$ cat src/rtl/pipes.sv
//------------------------------------------------------------------------------
// Module : pipes (package)
// Brief  : Shared types and constants for the pipeline hazard controller.
// Rev    : 1.0 - initial release
//------------------------------------------------------------------------------
`default_nettype none

package pipes;

  typedef struct packed {
    logic en;
    logic flush;
  } stage_ctrl_t;

  typedef enum logic [0:0] {
    RD_IDLE = 1'b0,
    RD_PEND = 1'b1
  } rd_state_t;

  typedef enum logic [1:0] {
    MDU_IDLE = 2'd0,
    MDU_BUSY = 2'd1,
    MDU_DONE = 2'd2
  } mdu_state_t;

  localparam logic [4:0] REG_ZERO = 5'd0;

  localparam stage_ctrl_t STAGE_RUN    = '{en: 1'b1, flush: 1'b0};
  localparam stage_ctrl_t STAGE_HOLD   = '{en: 1'b0, flush: 1'b0};
  localparam stage_ctrl_t STAGE_BUBBLE = '{en: 1'b1, flush: 1'b1};

endpackage

`default_nettype wire

$ cat src/rtl/pipe_ctrl_mdu_timer.sv
//------------------------------------------------------------------------------
// Module : pipe_ctrl_mdu_timer
// Brief  : Multi-cycle MDU occupancy timer; holds EX for exactly MDU_LAT cycles.
// Rev    : 1.0 - initial release
//------------------------------------------------------------------------------
`default_nettype none

module pipe_ctrl_mdu_timer
  import pipes::*;
#(
  parameter int MDU_LAT = 8
) (
  input  logic clk,
  input  logic reset,
  input  logic start,
  input  logic advance,
  output logic stall,
  output logic done
);

  localparam int              CNT_W   = $clog2(MDU_LAT + 1);
  localparam logic [CNT_W-1:0] C_START = CNT_W'(MDU_LAT - 1);

  mdu_state_t       state_q, state_d;
  logic [CNT_W-1:0] cnt_q, cnt_d;

  always_comb begin
    state_d = state_q;
    cnt_d   = cnt_q;
    case (state_q)
      MDU_IDLE: begin
        if (start) begin
          cnt_d   = C_START;
          state_d = (MDU_LAT <= 2) ? MDU_DONE : MDU_BUSY;
        end
      end
      MDU_BUSY: begin
        // Keeps counting even while downstream stalls hold EX
        if (!start) begin
          state_d = MDU_IDLE;
        end else begin
          cnt_d = cnt_q - CNT_W'(1);
          if (cnt_q <= CNT_W'(2)) state_d = MDU_DONE;
        end
      end
      MDU_DONE: begin
        if (advance) state_d = MDU_IDLE;
      end
      default: state_d = MDU_IDLE;
    endcase
  end

  always_ff @(posedge clk) begin
    if (reset) begin
      state_q <= MDU_IDLE;
      cnt_q   <= '0;
    end else begin
      state_q <= state_d;
      cnt_q   <= cnt_d;
    end
  end

  assign stall = start && (state_q != MDU_DONE);
  assign done  = (state_q == MDU_DONE);

endmodule

`default_nettype wire

$ cat src/rtl/pipe_ctrl.sv
//------------------------------------------------------------------------------
// Module : pipe_ctrl
// Brief  : 5-stage pipeline hazard/sequencing controller (stalls, bubbles,
//          PC redirect, pending redirect across an outstanding fetch).
//          Optional stall-cycle counters enabled by PIPE_CTRL_PERF_EN.
// Rev    : 1.0 - initial release
//------------------------------------------------------------------------------
`default_nettype none

module pipe_ctrl
  import pipes::*;
#(
  parameter int XLEN    = 64,
  parameter int MDU_LAT = 8,
  parameter int PERF_W  = 32
) (
  input  logic              clk,
  input  logic              reset,
  input  logic              imem_wait,
  input  logic              dmem_wait,
  input  logic [4:0]        id_rs1,
  input  logic [4:0]        id_rs2,
  input  logic [4:0]        ex_rd,
  input  logic              ex_is_load,
  input  logic              ex_muldiv,
  input  logic              ex_redirect,
  input  logic [XLEN-1:0]   ex_target,
  output logic              pc_en,
  output logic              pc_redirect,
  output logic [XLEN-1:0]   pc_target,
  output logic              f2d_en,
  output logic              d2e_en,
  output logic              e2m_en,
  output logic              m2w_en,
  output logic              f2d_flush,
  output logic              d2e_flush,
  output logic              e2m_flush,
  output logic              m2w_flush,
  output logic              mdu_done,
  output logic [PERF_W-1:0] perf_mem,
  output logic [PERF_W-1:0] perf_mdu,
  output logic [PERF_W-1:0] perf_lu,
  output logic [PERF_W-1:0] perf_if
);

  rd_state_t       rd_state_q, rd_state_d;
  logic [XLEN-1:0] rd_target_q, rd_target_d;

  logic        w_mdu_stall;
  logic        w_mdu_done;
  logic        w_ex_stall;
  logic        w_load_use;
  logic        w_take_redir;
  logic        w_pend_issue;
  stage_ctrl_t w_f2d, w_d2e, w_e2m, w_m2w;

  pipe_ctrl_mdu_timer #(
    .MDU_LAT (MDU_LAT)
  ) u_mdu_timer (
    .clk     (clk),
    .reset   (reset),
    .start   (ex_muldiv),
    .advance (w_e2m.en),
    .stall   (w_mdu_stall),
    .done    (w_mdu_done)
  );

  assign w_ex_stall   = dmem_wait || w_mdu_stall;
  assign w_load_use   = ex_is_load && (ex_rd != REG_ZERO) &&
                        ((ex_rd == id_rs1) || (ex_rd == id_rs2));
  assign w_take_redir = ex_redirect && !w_ex_stall;
  // A latched redirect can only go out once the fetch has returned
  assign w_pend_issue = (rd_state_q == RD_PEND) && !imem_wait && !w_ex_stall;

  always_comb begin
    w_f2d       = STAGE_RUN;
    w_d2e       = STAGE_RUN;
    w_e2m       = STAGE_RUN;
    w_m2w       = STAGE_RUN;
    pc_en       = 1'b1;
    pc_redirect = 1'b0;
    pc_target   = w_take_redir ? ex_target : rd_target_q;
    if (reset) begin
      w_f2d = STAGE_BUBBLE;
      w_d2e = STAGE_BUBBLE;
      w_e2m = STAGE_BUBBLE;
      w_m2w = STAGE_BUBBLE;
    end else if (dmem_wait) begin
      w_m2w = STAGE_BUBBLE;
      w_e2m = STAGE_HOLD;
      w_d2e = STAGE_HOLD;
      w_f2d = STAGE_HOLD;
      pc_en = 1'b0;
    end else if (w_mdu_stall) begin
      w_e2m = STAGE_BUBBLE;
      w_d2e = STAGE_HOLD;
      w_f2d = STAGE_HOLD;
      pc_en = 1'b0;
    end else if (w_take_redir || w_pend_issue) begin
      w_f2d       = STAGE_BUBBLE;
      w_d2e       = STAGE_BUBBLE;
      pc_en       = !imem_wait;
      pc_redirect = !imem_wait;
    end else if (w_load_use) begin
      w_d2e = STAGE_BUBBLE;
      w_f2d = STAGE_HOLD;
      pc_en = 1'b0;
    end else if (imem_wait) begin
      w_f2d = STAGE_BUBBLE;
      pc_en = 1'b0;
    end
  end

  always_comb begin
    rd_state_d  = rd_state_q;
    rd_target_d = rd_target_q;
    if (w_take_redir && imem_wait) begin
      rd_state_d  = RD_PEND;
      rd_target_d = ex_target;
    end else if (w_take_redir || w_pend_issue) begin
      rd_state_d = RD_IDLE;
    end
  end

  always_ff @(posedge clk) begin
    if (reset) begin
      rd_state_q  <= RD_IDLE;
      rd_target_q <= '0;
    end else begin
      rd_state_q  <= rd_state_d;
      rd_target_q <= rd_target_d;
    end
  end

  assign f2d_en    = w_f2d.en;
  assign f2d_flush = w_f2d.flush;
  assign d2e_en    = w_d2e.en;
  assign d2e_flush = w_d2e.flush;
  assign e2m_en    = w_e2m.en;
  assign e2m_flush = w_e2m.flush;
  assign m2w_en    = w_m2w.en;
  assign m2w_flush = w_m2w.flush;
  assign mdu_done  = w_mdu_done && !reset;

`ifdef PIPE_CTRL_PERF_EN
  logic [3:0]             w_win;
  logic [3:0][PERF_W-1:0] perf_q, perf_d;

  // One-hot winning stall cause: mem, mdu, load-use, imem (incl. pending redirect)
  assign w_win[0] = dmem_wait;
  assign w_win[1] = !dmem_wait && w_mdu_stall;
  assign w_win[2] = !w_ex_stall && !w_take_redir && !w_pend_issue && w_load_use;
  assign w_win[3] = !w_ex_stall && !w_take_redir && !w_pend_issue && !w_load_use &&
                    imem_wait;

  always_comb begin
    perf_d = perf_q;
    for (int i = 0; i < 4; i++) begin
      if (w_win[i] && (perf_q[i] != {PERF_W{1'b1}})) perf_d[i] = perf_q[i] + PERF_W'(1);
    end
  end

  always_ff @(posedge clk) begin
    if (reset) perf_q <= '0;
    else       perf_q <= perf_d;
  end

  assign perf_mem = perf_q[0];
  assign perf_mdu = perf_q[1];
  assign perf_lu  = perf_q[2];
  assign perf_if  = perf_q[3];
`else
  assign perf_mem = '0;
  assign perf_mdu = '0;
  assign perf_lu  = '0;
  assign perf_if  = '0;
`endif

endmodule

`default_nettype wire
$ cat config.mk
export PLATFORM = ihp-sg13g2
export DESIGN_NAME = pipe_ctrl
export DESIGN_NICKNAME = d
export VERILOG_FILES = /design/src/rtl/pipes.sv /design/src/rtl/pipe_ctrl_mdu_timer.sv /design/src/rtl/pipe_ctrl.sv
export SDC_FILE = /design/constraint.sdc
export NUM_CORES = 1
export LEC_CHECK = 0
export ABC_CLOCK_PERIOD_IN_PS = 2000
export BUFFER_PORTS_ARGS = -buffer_cell sg13g2_buf_2
export CAP_MARGIN = 30
export CORE_AREA = 35 35 169 172
export CTS_BUF_LIST = sg13g2_buf_4 sg13g2_buf_8
export DETAILED_ROUTE_END_ITERATION = 10
export DIE_AREA = 0 0 204 207
export GPL_TIMING_DRIVEN = 0
export PLACE_DENSITY_LB_ADDON = 0.25
export SETUP_SLACK_MARGIN = 0.4
export SYNTH_ARGS = -nofsm -noshare
export SYNTH_HDL_FRONTEND = slang
export SYNTH_HIERARCHICAL = 1
export SYNTH_SLANG_ARGS = --single-unit
$ cat constraint.sdc
create_clock -name clk -period 2 [get_ports clk]
set_input_delay 0.1 -clock clk [delete_from_list [all_inputs] [get_ports clk]]
set_output_delay 0.1 -clock clk [all_outputs]
set_load 0.01 [all_outputs]
**Yosys cells after proc, flatten, opt, wreduce, memory -nomap -nowiden**

Cells that the tools add are included.

- Bits in registers: 71
- Output and inout bits: 203
- Logic and storage cells: 72

- Add/subtract/negate cells: 1
- Order comparisons: 1
- Equality and inequality tests: 9
- Mux-type cells: 37
- Reduce and logical (&&, ||, !) cells: 20

Operator list:

| kind | count |
|---|---|
| 64-bit two-way mux | 1 |
| 2-bit two-way mux | 14 |
| 1-bit two-way mux | 18 |
| 5-bit == test | 2 |
| 1-bit logical AND | 8 |
| 4-bit two-way mux | 2 |
| 4-bit one-hot mux with 2 select lines | 1 |
| 2-bit != test, second input constant | 3 |
| 2-bit one-hot mux with 3 select lines | 1 |
| 3-bit AND reduction | 2 |
| 5-bit nonzero test | 1 |
| 4-bit by 2-bit less-or-equal comparator with 1-bit output, second input constant | 1 |
| 2-bit nonzero test | 2 |
| 4-bit by 1-bit subtractor with 4-bit output, second input constant | 1 |
| 1-bit zero test | 3 |
| 1-bit logical OR | 3 |
| 3-bit by 2-bit != test with 1-bit output, second input constant | 1 |
| 2-bit by 1-bit == test with 1-bit output, second input constant | 1 |
| 2-bit == test, second input constant | 1 |
| 2-bit zero test | 1 |
| 2-bit by 1-bit != test with 1-bit output, second input constant | 1 |

**Depth between registers and ports, before layout**

Gate-level depths: netlist (run 1).

- Depth after elaboration: 10
- Gate-level depth with buffers: 10
- Gate-level depth less buffers: 7

**Modules after synthesis**

Netlist (run 1), hierarchy kept.

Modules (own cells, without submodules):

| module | instances | cells an instance | area an instance (um^2) | seq. area each (um^2) |
|---|---|---|---|---|
| pipe_ctrl | 1 | 532 | 8,493.2 | 3,184.3 |
| pipe_ctrl_mdu_timer | 1 | 38 | 609.6 | 293.9 |

**Least setup slack after synthesis (run 1)**

OpenSTA, ideal clock, no wires.

- Kind: reg-to-reg
- Start: register u_mdu_timer.state_q[1]
- End: register rd_target_q[0]
- Library setup time: 0.128 ns
- Arrival: 1.043 ns
- Required time: 1.872 ns
- Setup slack: 0.828 ns
- Cell stages (with the launch flop): 11
- Cells stage by stage: dfrbpq_1 > nor2b_1 > nor2b_1 > nor2_2 > and2_1 > buf_8 > and2_2 > buf_16 > buf_16 > nand2_2 > a21oi_2

- Word-level cells in the longest chain between the ends: 6

Ends and longest elaborated chain:

| what | line | text |
|---|---|---|
| from (decl) | pipe_ctrl_mdu_timer.sv:24 | `mdu_state_t state_q, state_d;` |
| from (signal assigned) | pipe_ctrl_mdu_timer.sv:58 | `state_q <= state_d;` |
| 2-bit != test | pipe_ctrl_mdu_timer.sv:63 | `assign stall = start && (state_q != MDU_DONE);` |
| 1-bit logical AND | pipe_ctrl_mdu_timer.sv:63 |  |
| named net w_mdu_stall | pipe_ctrl.sv:49 | `logic w_mdu_stall;` |
| 1-bit logical OR | pipe_ctrl.sv:68 | `assign w_ex_stall = dmem_wait \|\| w_mdu_stall;` |
| 1-bit zero test | pipe_ctrl.sv:71 | `assign w_take_redir = ex_redirect && !w_ex_stall;` |
| 1-bit logical AND | pipe_ctrl.sv:71 |  |
| 1-bit logical AND | pipe_ctrl.sv:117 | `if (w_take_redir && imem_wait) begin` |
| to (signal assigned) | pipe_ctrl.sv:131 | `rd_target_q <= rd_target_d;` |
| to (decl) | pipe_ctrl.sv:47 | `logic [XLEN-1:0] rd_target_q, rd_target_d;` |

The timed path passes the listed nets, and every way through them passes these cells.
A chain may end at the register's enable or synchronous reset.

**Worst setup path in the final report (run 1)**

- Start: register u_mdu_timer.state_q[1]
- End: output port pc_target[41]

- Word-level cells in the longest chain between the ends: 6

Ends and longest elaborated chain:

| what | line | text |
|---|---|---|
| 2-bit != test | pipe_ctrl_mdu_timer.sv:63 |  |
| 1-bit logical AND | pipe_ctrl_mdu_timer.sv:63 |  |
| named net w_mdu_stall | pipe_ctrl.sv:49 |  |
| 1-bit logical OR | pipe_ctrl.sv:68 |  |
| 1-bit zero test | pipe_ctrl.sv:71 |  |
| 1-bit logical AND | pipe_ctrl.sv:71 |  |
| 64-bit two-way mux | pipe_ctrl.sv:82 | `pc_target = w_take_redir ? ex_target : rd_target_q;` |
| to (decl) | pipe_ctrl.sv:30 | `output logic [XLEN-1:0] pc_target,` |

The timed path passes the listed nets, and every way through them passes these cells.

==> flow_metrics.env, run 1 <==
export IMPL_grt_max_degree=17
export IMPL_dieWidth_um=204
export IMPL_drv_cap=0
export IMPL_timing_fmax_mhz=614
export IMPL_totalWireLength_um=31800
export IMPL_worst_slack_ns=0.372
export IMPL_fin_skew_ns=0.00498
export IMPL_r2r_cells=12
export IMPL_track_usage_pct=9.49
export IMPL_cp_max_fo=8
export IMPL_htree_levels=4
export IMPL_clkLatencyLatePin_ns=0.33
export IMPL_cts_root_buf="buf_4"
export IMPL_dieArea_mm2=0.0422
export IMPL_slew_viol_final=0
export IMPL_tightestPinTransition_ns=0.265
export IMPL_first_pass_iters=4
export IMPL_worstHoldEndpoint="rd_state_q"
export IMPL_cpMostUsedCell="buf_16"
export IMPL_hold_ws_ns=0.0781
export IMPL_arrival_ns=1.53
export IMPL_r2r_end="rd_target_q[21]"
export IMPL_clockBufferDepth=2
export IMPL_taps=0
export IMPL_dieHeight_um=207
export IMPL_yosysWarnings=4
export IMPL_dp_slack_ns=-0.183
export IMPL_start_util_pct=51.4
export IMPL_drc_errors=0
export IMPL_drive_above_1_share_pct=33.5
export IMPL_cts_buffers=17
export IMPL_r2r_start="u_mdu_timer/state_q[1]"
export IMPL_placement_rows=35
export IMPL_coreArea_mm2=0.0177
export IMPL_antenna_cells=0
export IMPL_max_vdd_ir_drop_uv=5110
export IMPL_leakage_nw=350
export IMPL_fin_crit_ns=1.63
export IMPL_pin_count=289
export IMPL_rsz0062_at_grt="yes"
export IMPL_cts_clk_slew_worst_paths_ns=0.03
export IMPL_layout_commonest_cell="buf_2"
export IMPL_crit_path_max_incr_delay_ns=0.18
export IMPL_critical_path_cell_chain="nor2b_2, nor2b_2, nor2_2, and2_1, buf_8, buf_16, buf_16, buf_16, buf_16, mux2_1, buf_8"
export IMPL_cts_sinks=71
export IMPL_min_from="imem_wait"
export IMPL_vias=5005
export IMPL_finalCritPeriodShare_pct=81.4
export IMPL_yosys_area_top_type="dfrbpq_1"
export IMPL_crit_path_top_delay_cell="dfrbpq_2"
export IMPL_yosysSeqAreaShare_pct=38.2
export IMPL_fin_cells=1063
export IMPL_worstPathRequired_ns=1.90
export IMPL_vias_per_cell=4.71
export IMPL_grt_pass1_wl_um=43300
export IMPL_hold_depth=4
export IMPL_hpwlAfterDp_um=24900
export IMPL_area_delta_synth_final_pct=56.7
export IMPL_ant_nets=0
export IMPL_r2r_slack_ns=0.52
export IMPL_crit_path_start_kind="register"
export IMPL_worstSetupPathType="register to primary output"
export IMPL_final_cell_mix="172 x buf_2, 157 x buf_1, 128 x tielo, 72 x tiehi, 71 x nand2_1"
export IMPL_synth_area_leaders="dfrbpq_1 38%, mux2_1 13%, buf_1 11%"
export IMPL_cts_tree="built"
export IMPL_first_iter_violations=283
export IMPL_status="finished, violations left"
export IMPL_violations="max-fanout violations"
export IMPL_end_kind="primary output"
export IMPL_hold_viol=0
export IMPL_gp_congestion=0.664
export IMPL_ys_types=35
export IMPL_antenna_found_initial=0
export IMPL_syn_instance_count=570
export IMPL_dpl_cell_area_mm2=0.0122
export IMPL_fin_nets=1142
export IMPL_ys_seq_elements=71
export IMPL_drv_fanout=1
export IMPL_dp_cells=955
export IMPL_wire_per_inst_um=29.9
export IMPL_netlist_area_mm2=0.00910
export IMPL_hold_path_class="input pin to register"
export IMPL_power_density_mw_per_mm2=258
export IMPL_slew_headroom_pct=89.4
export IMPL_grt_ovfl_total=0
export IMPL_syn_area_per_cell_um2=16.0
export IMPL_grt_pass1_vias=5156
export IMPL_stdcell_area_mm2=0.0143
export IMPL_yosysTopAreaCellShare_pct=38.2
export IMPL_port_buffers=159
export IMPL_setup_viol=0
==> through the flow <==
stage / setup TNS (ns) / utilization [%] / total power, W
after floorplan: 0 / - / 0.00230
after detailed placement: -7.93 / 68.8 / 0.00249
after global placement: 0 / 67.6 / 0.00247
after CTS: 0 / 79.2 / 0.00361
final: 0 / 80.5 / 0.00368
after global routing: 0 / 80.5 / 0.00380
==> final cells by class <==
class                           instances  area, µm²
Sequential cell                        71       3480
Clock buffer                           17        392
Timing Repair Buffer                  270       3200
Buffer                                159       1630
Inverter                                7       50.8
Tie cell                              200       1450
Fill cell                             692       3450
Clock inverter                          9       49.0
Multi-Input combinational cell        330       4000
==> how the worst max path moves through the flow <==
stage	start	end	slack, ns	cells after the start
detailed placement	u_mdu_timer/state_q[0]	rd_target_q[61]	-0.18	12
global placement	u_mdu_timer/state_q[0]	pc_target[54]	0.67	9
finish	u_mdu_timer/state_q[1]	pc_target[41]	0.37	11
global route	u_mdu_timer/state_q[1]	pc_target[41]	0.27	11
CTS	u_mdu_timer/state_q[1]	pc_target[23]	0.40	11
floorplan	u_mdu_timer/state_q[1]	rd_target_q[0]	0.83	10
==> registers in the layout (all words and copies together) (netlist names) <==
| name | cells |
|---|---|
| u_mdu_timer/state_q | 2 |
| rd_target_q | 64 |
| u_mdu_timer/cnt_q | 4 |
| rd_state_q | 1 |
==> report_power, final <==
group / internal [W] / total, W / switching (W)
combinational: 0.000335 / 0.000670 / 0.000334
clock: 0.000616 / 0.00103 / 0.000415
sequential: 0.00196 / 0.00198 / 0.0000154
==> routing by layer <==
layer   vias to the layer above  track usage (%)  routed length (µm)
Metal1                     2583                -                   -
Metal2                     2295             23.3               17200
Metal3                      127             15.4               14000
Metal4                        0           0.0518                 576
Metal5                        -                0                   0
==> synth_stat cells <==
master,number
a21o_1,2
a21oi_1,8
a21oi_2,61
a22oi_1,1
and2_1,2
and2_2,1
and4_1,1
buf_1,137
buf_16,7
buf_2,1
buf_4,7
buf_8,7
dfrbpq_1,71
inv_1,7
mux2_1,64
nand2_1,71
nand2_2,60
nand2b_1,8
nand2b_2,1
nand3_1,3
nand3b_1,1
nand4_1,2
nor2_1,8
nor2_2,1
nor2b_1,4
nor2b_2,1
nor3_1,5
nor4_1,4
o21ai_1,7
or2_1,2
or3_1,1
or4_1,1
tiehi,2
tielo,1
xor2_1,10
==> kinds of logic after synthesis <==
group / after synthesis / share of synthesized area (%)
AO/OA/AOI/OAI: 79 / 11.6
XOR/XNOR: 10 / 1.59
buffers and inverters: 166 / 17.9
flip-flops: 71 / 38.2
AND/OR/NAND/NOR: 177 / 17.7
multiplexers: 64 / 12.8
other: 3 / 0.239
==> critical path, delay by kind of cell, from the launching register on <==
family	cells	cell delay [ns]
buf+inv	6	0.44
simple gates	4	0.37
flops	1	0.18
mux	1	0.18
==> what timing repair did <==
item                                    4_1_cts  5_1_grt
hold buffers                                 66        0
setup buffers                                 9        7
endpoints found under the hold margin        67        0
gates cloned                                  0        0
gates resized for setup                      38       24
endpoints found under the setup margin      122      111
pin swaps                                     2        3
(Power assumes the default switching activity.)
==> run 2: changes to the inputs <==
--- a/config.mk
+++ b/config.mk
@@ -5,13 +5,13 @@
 export SDC_FILE = /design/constraint.sdc
 export NUM_CORES = 1
 export LEC_CHECK = 0
-export ABC_CLOCK_PERIOD_IN_PS = 2000
+export ABC_CLOCK_PERIOD_IN_PS = 1650
 export BUFFER_PORTS_ARGS = -buffer_cell sg13g2_buf_2
 export CAP_MARGIN = 30
-export CORE_AREA = 35 35 169 172
+export CORE_AREA = 35 35 173 176
 export CTS_BUF_LIST = sg13g2_buf_4 sg13g2_buf_8
 export DETAILED_ROUTE_END_ITERATION = 10
-export DIE_AREA = 0 0 204 207
+export DIE_AREA = 0 0 208 211
 export GPL_TIMING_DRIVEN = 0
 export PLACE_DENSITY_LB_ADDON = 0.25
 export SETUP_SLACK_MARGIN = 0.4
==> constraint.sdc (replaced) <==
create_clock -name clk -period 1.65 [get_ports clk]
set_input_delay 0.0825 -clock clk [delete_from_list [all_inputs] [get_ports clk]]
set_output_delay 0.0825 -clock clk [all_outputs]
set_load 0.01 [all_outputs]
==> run 2 against run 1 <==
The flow finishes with violations (max-fanout violations, negative setup slack). Count of clock-buffer cells in the layout did not move. Utilization rose by 2.9 points. Cell count rose by 2.9%. Critical path depth did not move. Clock power rose by 22%. Sequential share of layout area fell by 2.1 points. Non-clock buffer count rose by 31. Global-route usage fell by 0.24 points.
==> flow_metrics.env, run 2 (synthesis gave the netlist of run 1 again) <==
export IMPL_dieWidth_um=208
export IMPL_worst_slack_ns=-0.0191
export IMPL_cp_max_fo=5
export IMPL_worstSetupPathType="register to primary output"
export IMPL_regMostFlops="rd_target_q"
export IMPL_status="finished, violations left"
export IMPL_slew_viol_final=0
export IMPL_track_usage_pct=9.25
export IMPL_placement_rows=36
export IMPL_gp_congestion=0.620
export IMPL_grt_ovfl_total=0
export IMPL_taps=0
export IMPL_totalWireLength_um=35000
export IMPL_wl_metal2_um=18800
export IMPL_vias=5347
export IMPL_cts_root_buf="buf_4"
export IMPL_r2r_slack_ns=0.04
export IMPL_htree_levels=4
export IMPL_metal3_length_um=14600
export IMPL_timing_fmax_mhz=599
export IMPL_rsz0062_at_grt="yes"
export IMPL_wire_per_inst_um=32.0
export IMPL_clockBufferDepth=2
export IMPL_vias_per_cell=4.89
export IMPL_tightestPinTransition_ns=0.276
export IMPL_first_pass_iters=4
export IMPL_layout_commonest_cell="buf_1"
export IMPL_leakage_nw=386
export IMPL_r2r_start="u_mdu_timer/state_q[1]"
export IMPL_grt_pass1_vias=5352
export IMPL_r2r_cells=16
export IMPL_port_buffers=159
export IMPL_antenna_found_initial=0
export IMPL_coreArea_mm2=0.0187
export IMPL_cts_sinks=71
export IMPL_hpwlAfterDp_um=24500
export IMPL_slew_headroom_pct=89.0
export IMPL_wl_metal4_um=1620
export IMPL_power_density_mw_per_mm2=294
export IMPL_fin_crit_ns=1.67
export IMPL_cts_clk_slew_worst_paths_ns=0.03
export IMPL_fin_nets=1173
export IMPL_pin_count=289
export IMPL_r2r_end="rd_target_q[22]"
export IMPL_fin_skew_ns=0.00525
export IMPL_grt_pass1_wl_um=43800
export IMPL_arrival_ns=1.59
export IMPL_min_from="dmem_wait"
export IMPL_hold_path_class="input pin to register"
export IMPL_cts_buffers=17
export IMPL_worstHoldEndpoint="u_mdu_timer/state_q[1]"
export IMPL_drc_errors=0
export IMPL_first_iter_violations=355
export IMPL_worstPathRequired_ns=1.57
export IMPL_antenna_cells=0
export IMPL_largest_register_ffs=64
export IMPL_violations="max-fanout violations, negative setup slack"
export IMPL_clkLatencyLatePin_ns=0.33
export IMPL_cts_tree="built"
export IMPL_dieArea_mm2=0.0439
export IMPL_crit_path_start_kind="register"
export IMPL_ant_nets=0
export IMPL_top_regs="rd_target_q (64), u_mdu_timer/cnt_q (4), u_mdu_timer/state_q (2)"
export IMPL_hold_depth=4
export IMPL_hold_viol=0
export IMPL_setup_viol=4
export IMPL_grt_max_degree=17
export IMPL_end_kind="primary output"
export IMPL_drv_cap=0
export IMPL_drv_fanout=1
export IMPL_dieHeight_um=211
export IMPL_start_util_pct=48.6
export IMPL_max_vdd_ir_drop_uv=6510
export IMPL_finalCritPeriodShare_pct=101
export IMPL_drive_above_1_share_pct=35.3
export IMPL_area_delta_synth_final_pct=71.7
export IMPL_dp_slack_ns=-0.510
export IMPL_hold_ws_ns=0.0824
export IMPL_final_cell_mix="165 x buf_1, 160 x buf_2, 128 x tielo, 72 x tiehi, 69 x dfrbpq_1"
==> run 2: what timing repair did <==
action | 4_1_cts | 5_1_grt
cloned | 0 | 0
hold endpoints to repair | 68 | 0
pin swaps | 56 | 9
hold buffers | 67 | 0
setup buffers | 32 | 14
resized for setup | 86 | 54
setup endpoints to repair | 130 | 137
==> run 2: how the worst max path moves through the flow <==
| stage | to | cells after the start | slack, ns | start |
|---|---|---|---|---|
| after floorplan | rd_target_q[0] | 10 | 0.48 | u_mdu_timer/state_q[1] |
| after global placement | rd_target_q[34] | 10 | 0.33 | u_mdu_timer/state_q[0] |
| after detailed placement | rd_target_q[12] | 12 | -0.51 | u_mdu_timer/state_q[0] |
| after CTS | pc_target[42] | 11 | 0.07 | u_mdu_timer/state_q[1] |
| after global routing | pc_target[24] | 11 | -0.12 | u_mdu_timer/state_q[1] |
| final | pc_target[24] | 11 | -0.02 | u_mdu_timer/state_q[1] |
==> run 2: where the power goes <==
group | internal, W | total [W] | switching, W
sequential | 0.00238 | 0.00240 | 0.0000196
combinational | 0.000494 | 0.000931 | 0.000437
clock | 0.000746 | 0.00126 | 0.000515
total | 0.00362 | 0.00459 | 0.000972
==> run 2: area by class of cell <==
cell class                      count  area, µm²
Tie cell                          200       1450
Fill cell                         621       3110
Inverter                            7       50.8
Multi-Input combinational cell    330       4040
Buffer                            159       1750
Clock buffer                       17        392
Timing Repair Buffer              301       4410
Sequential cell                    71       3480
Clock inverter                      9       49.0
==> run 2: stage by stage <==
stage	total power [W]	utilization, %	instance area [µm²]	cells	setup TNS (ns)
final	0.00459	83.4	15600	1094	-0.0625
after floorplan	0.00279	-	10500	767	0
after global routing	0.00475	83.4	15600	1094	-4.55
after CTS	0.00445	79.2	14800	1080	0
after global placement	0.00300	63.9	12000	926	0
after detailed placement	0.00302	65.0	12200	955	-34.63
==> run 2: routing by layer <==
layer	GRT usage [%]	part of all wire [%]	vias up
Metal2	22.7	54	2496
Metal5	0	0	-
Metal3	14.8	42	210
Metal1	-	-	2641
Metal4	0.294	4.6	0
==> run 2: critical path, stage by stage, from the launching register on <==
cell and delay, ns:
dfrbpq_2 0.18, nor2b_2 0.11, nor2b_2 0.06, nor2_2 0.10, and2_1 0.13, buf_8 0.09
buf_16 0.07, buf_16 0.08, buf_16 0.07, buf_1 0.08, mux2_1 0.17, buf_2 0.10
